[src/rtl/controle_player_defs.sv]
// Shared definitions for the player: playback state and command codes.
// estado_e is reused by display logic, cmd_e by the arbiter and FSM.
package controle_player_defs;

  typedef enum logic [1:0] {
    PARADO  = 2'b00,
    TOCANDO = 2'b01,
    PAUSADO = 2'b10
  } estado_e;

  typedef enum logic [1:0] {
    CMD_NONE = 2'b00,
    CMD_PLAY = 2'b01,
    CMD_SEL  = 2'b10,
    CMD_STOP = 2'b11
  } cmd_e;

endpackage

[src/rtl/controle_player_if.sv]
// Command pulses (local _L, remote _R) and player status outputs.
// master: pulse source / status reader; slave: the player.
interface controle_player_if #(
  parameter int NUM_FAIXAS = 8
) ();
  localparam int FW = $clog2(NUM_FAIXAS);

  logic          play_pulso_L;
  logic          selecao_pulso_L;
  logic          stop_pulso_L;
  logic          mute_pulso_R;
  logic          play_pulso_R;
  logic          selecao_pulso_R;
  logic          stop_pulso_R;
  logic [1:0]    estado;
  logic [FW-1:0] faixa;
  logic [7:0]    tempo_seg;
  logic          mute;
  logic          cmd_aceito;
  logic          origem_remota;

  modport master (
    output play_pulso_L, selecao_pulso_L, stop_pulso_L,
    output mute_pulso_R, play_pulso_R, selecao_pulso_R,
    output stop_pulso_R,
    input  estado, faixa, tempo_seg, mute, cmd_aceito,
    input  origem_remota
  );

  modport slave (
    input  play_pulso_L, selecao_pulso_L, stop_pulso_L,
    input  mute_pulso_R, play_pulso_R, selecao_pulso_R,
    input  stop_pulso_R,
    output estado, faixa, tempo_seg, mute, cmd_aceito,
    output origem_remota
  );
endinterface

[src/rtl/arbitro_comandos.sv]
// Picks the winning command of the cycle (local beats remote,
// stop > play > selecao) and holds the remote lockout counter.
// Ports: clock_in/reset, local and remote pulses, sel_ok_i
// (selecao is legal now), cmd_o winning command, remoto_o source.
import controle_player_defs::*;

module arbitro_comandos #(
  parameter int LOCK_CICLOS = 1000
) (
  input  logic clock_in,
  input  logic reset,
  input  logic play_l_i,
  input  logic sel_l_i,
  input  logic stop_l_i,
  input  logic play_r_i,
  input  logic sel_r_i,
  input  logic stop_r_i,
  input  logic sel_ok_i,
  output cmd_e cmd_o,
  output logic remoto_o
);
  localparam int LW = $clog2(LOCK_CICLOS + 1);

  logic [LW-1:0] lock_q, lock_d;
  logic          local_any;

  assign local_any = play_l_i | sel_l_i | stop_l_i;

  // Any local pulse silences the remote side, even a local
  // selecao that ends up ignored outside PARADO.
  always_comb begin
    cmd_o    = CMD_NONE;
    remoto_o = 1'b0;
    if (local_any) begin
      if (stop_l_i)
        cmd_o = CMD_STOP;
      else if (play_l_i)
        cmd_o = CMD_PLAY;
      else if (sel_ok_i)
        cmd_o = CMD_SEL;
    end else if (lock_q == '0) begin
      if (stop_r_i)
        cmd_o = CMD_STOP;
      else if (play_r_i)
        cmd_o = CMD_PLAY;
      else if (sel_r_i && sel_ok_i)
        cmd_o = CMD_SEL;
      remoto_o = (cmd_o != CMD_NONE);
    end
  end

  always_comb begin
    lock_d = lock_q;
    if (cmd_o != CMD_NONE && !remoto_o)
      lock_d = LW'(LOCK_CICLOS);
    else if (lock_q != '0)
      lock_d = lock_q - 1'b1;
  end

  always_ff @(posedge clock_in) begin
    if (reset)
      lock_q <= '0;
    else
      lock_q <= lock_d;
  end
endmodule

[src/rtl/controle_player.sv]
// Track player: play/pause/stop FSM, per-second prescaler, elapsed
// time and track counters, mute toggle. Ports: clock_in, reset, bus.
import controle_player_defs::*;

module controle_player #(
  parameter int NUM_FAIXAS     = 8,
  parameter int CICLOS_POR_SEG = 50_000_000,
  parameter int DURACAO_FAIXA  = 180,
  parameter int LOCK_CICLOS    = 1000
) (
  input  logic               clock_in,
  input  logic               reset,
  controle_player_if.slave   bus
);
  localparam int FW = $clog2(NUM_FAIXAS);
  localparam int PW = $clog2(CICLOS_POR_SEG);
  localparam logic [FW-1:0] F_LAST = FW'(NUM_FAIXAS - 1);
  localparam logic [PW-1:0] P_LAST = PW'(CICLOS_POR_SEG - 1);
  localparam logic [7:0]    T_LAST = 8'(DURACAO_FAIXA - 1);

  estado_e       estado_q;
  logic [FW-1:0] faixa_q;
  logic [7:0]    tempo_q;
  logic [PW-1:0] presc_q;
  logic          mute_q;
  logic          cmd_q;
  logic          orig_q;
  cmd_e          cmd;
  logic          remoto;

  arbitro_comandos #(
    .LOCK_CICLOS(LOCK_CICLOS)
  ) u_arb (
    .clock_in (clock_in),
    .reset    (reset),
    .play_l_i (bus.play_pulso_L),
    .sel_l_i  (bus.selecao_pulso_L),
    .stop_l_i (bus.stop_pulso_L),
    .play_r_i (bus.play_pulso_R),
    .sel_r_i  (bus.selecao_pulso_R),
    .stop_r_i (bus.stop_pulso_R),
    .sel_ok_i (estado_q == PARADO),
    .cmd_o    (cmd),
    .remoto_o (remoto)
  );

  always_ff @(posedge clock_in) begin
    if (reset) begin
      estado_q <= PARADO;
      faixa_q  <= '0;
      tempo_q  <= '0;
      presc_q  <= '0;
      mute_q   <= 1'b0;
      cmd_q    <= 1'b0;
      orig_q   <= 1'b0;
    end else begin
      cmd_q <= (cmd != CMD_NONE);
      if (cmd != CMD_NONE)
        orig_q <= remoto;
      if (bus.mute_pulso_R)
        mute_q <= ~mute_q;
      // A command wins over a same-cycle end-of-track wrap.
      unique case (cmd)
        CMD_STOP: begin
          estado_q <= PARADO;
          tempo_q  <= '0;
          presc_q  <= '0;
        end
        CMD_PLAY: begin
          unique case (estado_q)
            PARADO: begin
              estado_q <= TOCANDO;
              tempo_q  <= '0;
              presc_q  <= '0;
            end
            TOCANDO: estado_q <= PAUSADO;
            default: estado_q <= TOCANDO;
          endcase
        end
        CMD_SEL: begin
          faixa_q <= (faixa_q == F_LAST) ? '0 : faixa_q + 1'b1;
        end
        default: begin
          if (estado_q == TOCANDO) begin
            if (presc_q == P_LAST) begin
              presc_q <= '0;
              if (tempo_q == T_LAST) begin
                tempo_q <= '0;
                if (faixa_q == F_LAST) begin
                  faixa_q  <= '0;
                  estado_q <= PARADO;
                end else begin
                  faixa_q <= faixa_q + 1'b1;
                end
              end else begin
                tempo_q <= tempo_q + 1'b1;
              end
            end else begin
              presc_q <= presc_q + 1'b1;
            end
          end
        end
      endcase
    end
  end

  assign bus.estado        = estado_q;
  assign bus.faixa         = faixa_q;
  assign bus.tempo_seg     = tempo_q;
  assign bus.mute          = mute_q;
  assign bus.cmd_aceito    = cmd_q;
  assign bus.origem_remota = orig_q;
endmodule

[src/flat_wrapper.sv]
// flat-port wrapper written by rule: the top's interface ports become plain ports
module controle_player_flat 
#(
  parameter int NUM_FAIXAS     = 8,
  parameter int CICLOS_POR_SEG = 50_000_000,
  parameter int DURACAO_FAIXA  = 180,
  parameter int LOCK_CICLOS    = 1000
)
  (clock_in, reset, bus_play_pulso_L, bus_selecao_pulso_L, bus_stop_pulso_L, bus_mute_pulso_R, bus_play_pulso_R, bus_selecao_pulso_R, bus_stop_pulso_R, bus_estado, bus_faixa, bus_tempo_seg, bus_mute, bus_cmd_aceito, bus_origem_remota);
  controle_player_if #(.NUM_FAIXAS(NUM_FAIXAS)) bus_i ();
  input  logic clock_in;
  input  logic reset;
  input wire logic [$bits(bus_i.play_pulso_L)-1:0] bus_play_pulso_L;
  input wire logic [$bits(bus_i.selecao_pulso_L)-1:0] bus_selecao_pulso_L;
  input wire logic [$bits(bus_i.stop_pulso_L)-1:0] bus_stop_pulso_L;
  input wire logic [$bits(bus_i.mute_pulso_R)-1:0] bus_mute_pulso_R;
  input wire logic [$bits(bus_i.play_pulso_R)-1:0] bus_play_pulso_R;
  input wire logic [$bits(bus_i.selecao_pulso_R)-1:0] bus_selecao_pulso_R;
  input wire logic [$bits(bus_i.stop_pulso_R)-1:0] bus_stop_pulso_R;
  output wire logic [$bits(bus_i.estado)-1:0] bus_estado;
  output wire logic [$bits(bus_i.faixa)-1:0] bus_faixa;
  output wire logic [$bits(bus_i.tempo_seg)-1:0] bus_tempo_seg;
  output wire logic [$bits(bus_i.mute)-1:0] bus_mute;
  output wire logic [$bits(bus_i.cmd_aceito)-1:0] bus_cmd_aceito;
  output wire logic [$bits(bus_i.origem_remota)-1:0] bus_origem_remota;
  assign bus_i.play_pulso_L = bus_play_pulso_L;
  assign bus_i.selecao_pulso_L = bus_selecao_pulso_L;
  assign bus_i.stop_pulso_L = bus_stop_pulso_L;
  assign bus_i.mute_pulso_R = bus_mute_pulso_R;
  assign bus_i.play_pulso_R = bus_play_pulso_R;
  assign bus_i.selecao_pulso_R = bus_selecao_pulso_R;
  assign bus_i.stop_pulso_R = bus_stop_pulso_R;
  assign bus_estado = bus_i.estado;
  assign bus_faixa = bus_i.faixa;
  assign bus_tempo_seg = bus_i.tempo_seg;
  assign bus_mute = bus_i.mute;
  assign bus_cmd_aceito = bus_i.cmd_aceito;
  assign bus_origem_remota = bus_i.origem_remota;
  controle_player #(.NUM_FAIXAS(NUM_FAIXAS), .CICLOS_POR_SEG(CICLOS_POR_SEG), .DURACAO_FAIXA(DURACAO_FAIXA), .LOCK_CICLOS(LOCK_CICLOS)) u_core (.clock_in(clock_in), .reset(reset), .bus(bus_i));
endmodule
[config.mk]
export PLATFORM = ihp-sg13g2
export DESIGN_NAME = controle_player_flat
export DESIGN_NICKNAME = d
export VERILOG_FILES = /design/src/rtl/controle_player_defs.sv /design/src/rtl/controle_player_if.sv /design/src/rtl/arbitro_comandos.sv /design/src/rtl/controle_player.sv /design/src/flat_wrapper.sv
export SDC_FILE = /design/constraint.sdc
export NUM_CORES = 1
export LEC_CHECK = 0
export BUFFER_PORTS_ARGS = -buffer_cell sg13g2_buf_2
export CORE_MARGIN = 25
export CORE_UTILIZATION = 35
export DETAILED_ROUTE_END_ITERATION = 10
export HOLD_SLACK_MARGIN = 0.12
export PLACE_DENSITY = 0.63
export SETUP_SLACK_MARGIN = 0.3
export SKIP_CTS_REPAIR_TIMING = 1
export SLEW_MARGIN = 15
export SYNTH_ARGS = -nofsm -noshare
export SYNTH_HDL_FRONTEND = slang
export SYNTH_HIERARCHICAL = 1
export SYNTH_SLANG_ARGS = --single-unit
[constraint.sdc]
create_clock -name clock_in -period 3.9 [get_ports clock_in]
set_input_delay 0.195 -clock clock_in [delete_from_list [all_inputs] [get_ports clock_in]]
set_output_delay 0.195 -clock clock_in [all_outputs]
set_load 0.01 [all_outputs]
# --- Yosys cells after proc, flatten, opt, wreduce, memory -nomap -nowiden ---
# Cells that the tools add are included.
word_totals:
  inputBits: 9
  ff_bits: 52
op_classes:
  reduce_logical: 22
  addsub: 4
  muxes: 34
  eq_ne: 8
  bitwise: 5
ops:
  columns: ["cell", "n"]
  rows:
  - ["$mux W26", 3]
  - ["$pmux W26 S3", 1]
  - ["$mux W8", 4]
  - ["$mux W2", 15]
  - ["$add A26 B1 Y26 const B", 1]
  - ["$eq A26 B26 Y1 const B", 1]
  - ["$pmux W8 S3", 1]
  - ["$mux W10", 2]
  - ["$mux W3", 4]
  - ["$reduce_bool A2 Y1", 6]
  - ["$reduce_bool A3 Y1", 4]
  - ["$logic_not A10 Y1", 1]
  - ["$reduce_bool A10 Y1", 1]
  - ["$sub A10 B1 Y10 const B", 1]
  - ["$add A8 B1 Y8 const B", 1]
  - ["$eq A8 B8 Y1 const B", 1]
  - ["$reduce_and A4 Y1", 2]
  - ["$pmux W2 S3", 1]
  - ["$pmux W3 S2", 1]
  - ["$reduce_and A5 Y1", 1]
  - ["$eq A2 B1 Y1 const B", 2]
  - ["$eq A2 B2 Y1 const B", 2]
  - ["$reduce_or A2 Y1", 2]
  - ["$add A3 B1 Y3 const B", 1]
  - ["9 further kinds", 14]

# --- Logic depth before layout (Yosys ltp) ---
# Gate-level depths: netlist of the first run.
depth:
  ltp_word: 13
  depth_mapped: 14

# --- Hierarchy ---
# The synthesis of the first run kept the hierarchy.
by_module_without_submodules:
  columns: ["module", "instances", "area_each_um2", "seq_area_each_um2", "cells_each"]
  rows:
  - ["controle_player", 1, 4104.0, 2057.5, 252]
  - ["arbitro_comandos", 1, 1099.5, 489.9, 75]

# --- Worst setup path before layout of the first run ---
# OpenSTA, ideal clock, no wires.
synth_path:
  path_type: "register to register"
  start: "register u_core.u_arb.lock_q[6]"
  end: "register u_core.presc_q[8]"
  arrival_time_ns: 1.649
  n_path_buf: 3
  required_time_ns: 3.776
  path_slack_ns: 2.127
  path_stages_with_launch: 14
  setup_time_ns: 0.124
  path_cell_list: "dfrbpq_1 -> or4_1 -> nor3_2 -> nand2b_2 -> o21ai_1 -> buf_1 -> nor2_1 -> mux2_1 -> a21o_1 -> buf_2 -> buf_1 -> nand3_1 -> xor2_1 -> nor2_1"
synth_via:
  elab_chain_cells: 6
synth_rtl:
  columns: ["element", "line", "source"]
  rows:
  - ["start, declared", "arbitro_comandos.sv:24", "logic [LW-1:0] lock_q, lock_d;"]
  - ["start signal, assigned", "arbitro_comandos.sv:64", "lock_q <= lock_d;"]
  - ["$logic_not A10 Y1 *", "arbitro_comandos.sv:41", "end else if (lock_q == '0) begin"]
  - ["$mux W2 *", "arbitro_comandos.sv:41", null]
  - ["$mux W2 *", "arbitro_comandos.sv:34", "if (local_any) begin"]
  - ["net u_core.cmd[0]", "controle_player.sv:28", "cmd_e cmd;"]
  - ["$eq A2 B1 Y1 or $eq A2 B2 Y1 (tied branches)", "controle_player.sv:63", "unique case (cmd)"]
  - ["$ne A2 B2 Y1 (no source line), or another cell as far along", null, null]
  - ["$reduce_and A3 Y1 (no source line)", null, null]
  - ["end signal, assigned", "controle_player.sv:99", "presc_q <= presc_q + 1'b1;"]
  - ["end, declared", "controle_player.sv:24", "logic [PW-1:0] presc_q;"]
# The timed path passes the listed nets; every way through them passes the cells marked *.
# A chain may end at the register's enable or synchronous reset.

# --- Worst setup path after layout of the first run ---
layout_path:
  start: "register u_core.u_arb.lock_q[6]"
  end: "register u_core.tempo_q[4] (netlist: u_core/bus.tempo_seg[4])"
layout_via:
  elab_chain_cells: 6
layout_rtl:
  columns: ["element", "line", "source"]
  rows:
  - ["$logic_not A10 Y1 *", "arbitro_comandos.sv:41", null]
  - ["$mux W2 *", "arbitro_comandos.sv:41", null]
  - ["$mux W2 *", "arbitro_comandos.sv:34", null]
  - ["net u_core.cmd[0]", "controle_player.sv:28", null]
  - ["$eq A2 B1 Y1 or $eq A2 B2 Y1 (tied branches)", "controle_player.sv:63", null]
  - ["$ne A2 B2 Y1 (no source line), or another cell as far along", null, null]
  - ["$reduce_and A4 Y1 (no source line)", null, null]
  - ["end signal, assigned", "controle_player.sv:96", "tempo_q <= tempo_q + 1'b1;"]
  - ["end, declared", "controle_player.sv:23", "logic [7:0] tempo_q;"]
# Marked as above.

==> results of run 1 <==
-- state kept, by name, summed over array words and instances (netlist names) --
register / count
u_core/bus.origem_remota: 1
u_core/bus.estado: 2
u_core/bus.mute: 1
u_core/presc_q: 26
u_core/bus.cmd_aceito: 1
u_core/bus.tempo_seg: 8
u_core/bus.faixa: 3
u_core/u_arb/lock_q: 10
-- final cells by class --
cell class                      count  area, sq um
Fill cell                         909         8270
Sequential cell                    52         2550
Multi-Input combinational cell    250         2480
Tie cell                           52          377
Timing Repair Buffer               37          330
Clock buffer                        9          131
Inverter                           14         76.2
Clock inverter                      4         21.8
-- final timing paths --
| check | start | to | slack, ps | depth (start not counted) |
|---|---|---|---|---|
| setup / recovery | u_core/u_arb/lock_q[6]$_SDFFE_PP0P_ | u_core/bus.tempo_seg[4]$_SDFFE_PP0P_ | 1760 | 11 |
| hold / removal | bus_selecao_pulso_L | u_core/bus.origem_remota$_SDFFE_PP0P_ | 270 | 5 |
| setup reg to reg | u_core/u_arb/lock_q[6]$_SDFFE_PP0P_ | u_core/bus.tempo_seg[4]$_SDFFE_PP0P_ | 1760 | 11 |
| hold reg to reg | u_core/bus.origem_remota$_SDFFE_PP0P_ | u_core/bus.origem_remota$_SDFFE_PP0P_ | 300 | 2 |
-- cell families (layout without fill, tap and decap cells) --
family          Yosys count  in the layout  synth area share [%]
buf+inv                  23             64                  3.10
xor+xnor                 24             24                  6.69
compound gates           60             60                  11.0
simple gates            164            164                  29.3
flops                    52             52                  49.0
other cells               2             52                 0.279
mux                       2              2                 0.697
-- through the flow --
| stage | instances | hold slack [ps] |
|---|---|---|
| after floorplan | 377 | 248 |
| after global routing | 418 | 276 |
| final | 418 | 274 |
| after global placement | 403 | 294 |
| after detailed placement | 403 | 292 |
| after CTS | 416 | 112 |
-- worst max-delay path: cells and delay by family, from the launching register on --
kind	cells	cell delay, ps
AND/OR/NAND/NOR	6	940
AO/OA/AOI/OAI	3	500
flip-flops	1	240
buffers and inverters	1	180
multiplexers	1	150
-- cell usage in the layout (no fill, tap or decap), types with 7 or more instances in the layout --
cell type   n
dfrbpq_1   52
a21oi_1    28
xnor2_1    10
buf_4       9
nand2_1    21
nand4_1    13
nor3_1     10
xor2_1     14
buf_1      11
nor4_1      8
buf_2      24
nand3_1    14
o21ai_1    22
nor2_1     52
or3_1       7
tiehi      52
and2_1      9
inv_1      18
-- metal layers --
layer,share of wire (%),vias to the layer above,track usage [%],wire length [um]
Metal5,0,-,0,0
Metal4,2.4,0,0,212
Metal3,46,44,6.72,3980
Metal2,52,1065,9.99,4470
Metal1,-,1308,-,-
-- power by group --
part           internal (W)  total (W)  switching, W
sequential         0.000727   0.000733    0.00000637
combinational     0.0000224  0.0000619     0.0000395
clock             0.0000882   0.000204      0.000115
==> flow_summary_export.csv, run 1 <==
group,metric,value,unit
floorplan,nWellTaps,0,
worst_setup_path,slowest_stage,"or4_1",
logic_synthesis,synth_area_leaders,"dfrbpq_1, nor2_1, a21oi_1",
cts,cts_root_buffer,"buf_4",
worst_setup_path,crit_chain,"or4_1, nor3_2, nand2b_2, o21ai_1, nor2_1, mux2_1, a21oi_1, or2_1, buf_1, or3_1, a21oi_1",
layout,final_design_area_no_fill,5960,sq um
sta,tns,0,ps
floorplan,dieWidth,172,um
logic_synthesis,ys_ff_latch,52,
worst_setup_path,worstPathRequired,4010,ps
pwr,power_density,168,nW/um^2
floorplan,die_h,172,um
placed_design,postPlaceCellArea,5780,sq um
run_status,status,"finished, final reports clean",
logic_synthesis,synth_top_area_share,49.0,%
drt,firstDrtPassIters,4,
cts,clock_latency,230,ps
layout,nets,425,
pwr,peakVddDrop,0.00212,V
drt,routed_wl,8660,um
sta,relSlewSlack,85.2,%
floorplan,io_pins,25,
global_route,grt.total_usage,4.09,%
cts,h-tree-depth,3,
placed_design,io_buffers,24,
logic_synthesis,syn_area,5200,sq um
sta,finalHoldViolCount,0,
drt,wl_per_cell,20.7,um
drt,drc,0,
floorplan,core,14200,sq um
drt,routed_via_density,5.78,
global_route,grt-ovfl-total,0,
global_route,grt_pass1_vias,2380,
logic_synthesis,ys_types,35,
global_route,antenna_found_initial,0,
sta,rsz0062_at_grt,"false",
cts,cts_tree,"done",
pwr,leakagePower,530,nW
global_route,grt_pass1_wl,14000,um
worst_setup_path,critPathCaptureType,"register",
placed_design,dp_slack,1800,ps
worst_setup_path,crit_fanout,8,
logic_synthesis,yosysWarnings,5,
cts,clock_sinks,52,
floorplan,die_area,29600,sq um
worst_setup_path,slowest_delay,250,ps
logic_synthesis,synth-main-ff-cell,"dfrbpq_1",
layout,drive_above_1_share,9.81,%
floorplan,start_util,36.6,%
flow_run,cap_violations,0,
sta,finalCriticalPeriod,2140,ps
hold_path,hp-class,"input port to register",
worst_setup_path,critPathKind,"register to register",
sta,drv_fanout,0,
cts,cts_made_buffers,9,
logic_synthesis,syn_avg_cell_area,15.9,sq um
worst_setup_path,startpoint_type,"register",
drt,drt_iter0_markers,116,
cts,path_clk_slew,50,ps
logic_synthesis,synthCells,327,
sta,worst_pin_slew,371,ps
cts,clockBufferDepth,2,
logic_synthesis,ys_seq_area_share,49.0,%
sta,fmax,467,MHz
drt,antenna_left,0,
worst_setup_path,timing.critical_path.arrival,2250,ps
layout,post-route-util,41.9,%
sta,drv_slew,0,
sta,finalClockSkew,4.26,ps
logic_synthesis,synth_top_area_cell,"dfrbpq_1",
placed_design,dp_hpwl,6700,um
worst_setup_path,crit_path_frequent_cell,"a21oi_1",
sta,setup_viol,0,
layout,diodes,0,
sta,min_period_over_period,54.9,%
pwr,p_total,0.000999,W
floorplan,placementRows,31,
sta,setup_ws,1760,ps
drt,num_vias,2417,
layout,area_growth,14.6,%
global_route,grt_max_degree,9,
logic_synthesis,synth_commonest_cells,"dfrbpq_1, nor2_1, a21oi_1, o21ai_1, nand2_1",
placed_design,gp_congestion,0.488,
No activity file was read; power rests on OpenSTA's default activity.
==> run 2, diff against run 1 <==
ABC_AREA = 1   (was not set)
clock period = 2.2 ns   (was 3.9 ns; I/O delays follow)
==> run 2 against run 1 <==
  * Synthesized cell count rose by 7.0%
  * Cell count up 13%
  * Clock skew grew 2.4 ps
  * Critical path depth is 5 higher
  * Critical endpoint is now u_core/presc_q[23]$_SDFFE_PP0P_
  * Largest power group unchanged
==> flow_summary_export.csv, run 2 <==
group,metric,value,unit
worst_setup_path,reg2reg_slack,250,ps
sta,relSlewSlack,89.4,%
pwr,power_density,295,nW/um^2
placed_design,dp.cells,428,
sta,setup_ws,253,ps
flow_run,cap_violations,0,
logic_synthesis,ys_types,32,
layout,fill_cells,886,
layout,largest_reg_flops,26,
hold_path,hold_end,"u_core/bus.cmd_aceito$_SDFF_PP0_",
global_route,grt_pass1_vias,2438,
worst_setup_path,startpoint_type,"register",
drt,drc,0,
logic_synthesis,ys_ff_latch,52,
pwr,peakVddDrop,0.00616,V
floorplan,start_util,36.0,%
layout,diodes,0,
run_status,status,"finished, final reports clean",
placed_design,gp_congestion,0.511,
global_route,grt-ovfl-total,0,
drt,firstDrtPassIters,4,
cts,clockBufferDepth,2,
cts,h-tree-depth,3,
logic_synthesis,synth_area_leaders,"dfrbpq_1, nor2_1, nand2_1",
floorplan,placementRows,31,
logic_synthesis,syn_avg_cell_area,14.4,sq um
logic_synthesis,synth_commonest_cells,"nor2_1, dfrbpq_1, inv_1, nand2_1, nor3_1",
pwr,p_total,0.00180,W
hold_path,hold_path_startpoint,"bus_stop_pulso_L",
floorplan,die_h,170,um
drt,num_vias,2479,
global_route,grt.total_usage,4.05,%
layout,final_common_cell,"tiehi",
worst_setup_path,reg2regPathDepth,16,
drt,routed_via_density,5.26,
floorplan,io_pins,25,
cts,path_clk_slew,50,ps
worst_setup_path,slowest_delay,220,ps
logic_synthesis,yosysMostFrequentCell,"nor2_1",
logic_synthesis,synth_top_area_cell,"dfrbpq_1",
floorplan,nWellTaps,0,
sta,finalCriticalPeriod,1950,ps
logic_synthesis,ys_seq_area_share,50.7,%
drt,routed_wl,8550,um
logic_synthesis,syn_area,5020,sq um
layout,drive_above_1_share,16.3,%
worst_setup_path,reg2reg_to,"u_core/presc_q[23]$_SDFFE_PP0P_",
worst_setup_path,crit_path_frequent_cell,"nand2_2",
global_route,antenna_found_initial,0,
pwr,leakagePower,507,nW
floorplan,dieWidth,170,um
layout,regArea,2550,sq um
sta,setup_viol,0,
worst_setup_path,slowest_stage,"nor3_2",
worst_setup_path,critPathKind,"register to register",
layout,regMostFlops,"u_core/presc_q",
sta,worst_pin_slew,267,ps
placed_design,io_buffers,24,
cts,cts_root_buffer,"buf_4",
sta,rsz0062_at_grt,"true",
worst_setup_path,crit_fanout,5,
sta,fmax,514,MHz
global_route,grt_pass1_wl,13600,um
sta,drv_fanout,0,
worst_setup_path,timing.critical_path.arrival,2070,ps
logic_synthesis,yosysWarnings,5,
sta,finalClockSkew,6.63,ps
logic_synthesis,synth_top_area_share,50.7,%
worst_setup_path,crit_chain,"nor2_2, nand2_2, nor2_2, nand3_1, nor2b_2, nand3_1, nand2_2, inv_8, nand2_2, nand2_2, nor2_2, nand4_1, nor3_2, nand3_1, nand2_1, nor2b_2",
placed_design,dp_slack,145,ps
layout,fin_cells,471,
hold_path,hold_depth,5,
sta,finalHoldViolCount,0,
layout,multiInputGateArea,2190,sq um
sta,drv_slew,0,
sta,tns,0,ps
logic_synthesis,synthCells,350,
hold_path,hp-class,"input port to register",
cts,clock_latency,240,ps
layout,area_growth,21.6,%
worst_setup_path,critPathCaptureType,"register",
drt,drt_iter0_markers,109,
cts,cts_made_buffers,9,
layout,final_cell_mix,"tiehi, nor2_1, inv_1",
drt,antenna_left,0,
global_route,grt_max_degree,9,
sta,min_period_over_period,88.5,%
cts,clock_sinks,52,
floorplan,die_area,28800,sq um
drt,wl_per_cell,18.2,um
worst_setup_path,worstPathRequired,2320,ps
logic_synthesis,synth-main-ff-cell,"dfrbpq_1",
layout,nets,478,
worst_setup_path,rr_startpoint,"u_core/u_arb/lock_q[0]$_SDFFE_PP0P_",
cts,cts_tree,"done",
floorplan,core,13900,sq um
placed_design,dp_hpwl,6570,um
[run 2: per-stage QoR]
step | area, sq um | utilization [%] | hold WS, ps
after floorplan | 5390 | - | 163
after global placement | 5630 | 40.4 | 290
after detailed placement | 5630 | 40.4 | 297
after CTS | 5790 | 41.5 | 40.3
after global routing | 6110 | 43.8 | 183
final | 6110 | 43.8 | 201
[run 2: cell type report]
cell class,instances,area share (%)
clock buffer,9,2.14
timing repair buffer,61,8.73
inverter,51,4.99
multi-input combinational,242,35.8
clock inverter,4,0.356
sequential,52,41.8
tie,52,6.18
[run 2: kinds of logic (layout without fill, tap and decap cells)]
logic type / after synthesis / after routing / share of synthesized area (%)
AO/OA/AOI/OAI: 43 / 43 / 8.05
flip-flops: 52 / 52 / 50.7
AND/OR/NAND/NOR: 194 / 194 / 33.1
other: 2 / 52 / 0.289
buffers and inverters: 54 / 125 / 6.39
XOR/XNOR: 5 / 5 / 1.44
[run 2: critical path, delay by kind of cell, from the launching register on]
kind	cells	cell delay (ps)
flops	1	200
buf+inv	1	40
simple gates	15	1580
[run 2: how the worst max path moves through the flow]
stage | startpoint | endpoint
after floorplan | u_core/u_arb/lock_q[1]$_SDFFE_PP0P_ | u_core/presc_q[25]$_SDFFE_PP0P_
after global placement | u_core/u_arb/lock_q[1]$_SDFFE_PP0P_ | u_core/presc_q[23]$_SDFFE_PP0P_
after detailed placement | u_core/u_arb/lock_q[1]$_SDFFE_PP0P_ | u_core/presc_q[19]$_SDFFE_PP0P_
after CTS | u_core/u_arb/lock_q[1]$_SDFFE_PP0P_ | u_core/presc_q[19]$_SDFFE_PP0P_
after global routing | u_core/u_arb/lock_q[1]$_SDFFE_PP0P_ | u_core/presc_q[23]$_SDFFE_PP0P_
final | u_core/u_arb/lock_q[0]$_SDFFE_PP0P_ | u_core/presc_q[23]$_SDFFE_PP0P_
[run 2: layer usage]
metal / global-route usage, % / wire, um / share of wire [%]
Metal3: 6.80 / 3800 / 44
Metal4: 0 / 161 / 1.9
Metal2: 9.71 / 4590 / 54
Metal5: 0 / 0 / 0
[run 2: where the power goes]
part           switching (W)  internal, W
clock               0.000208     0.000156
combinational      0.0000795    0.0000536
sequential        0.00000974      0.00129
total               0.000298      0.00150
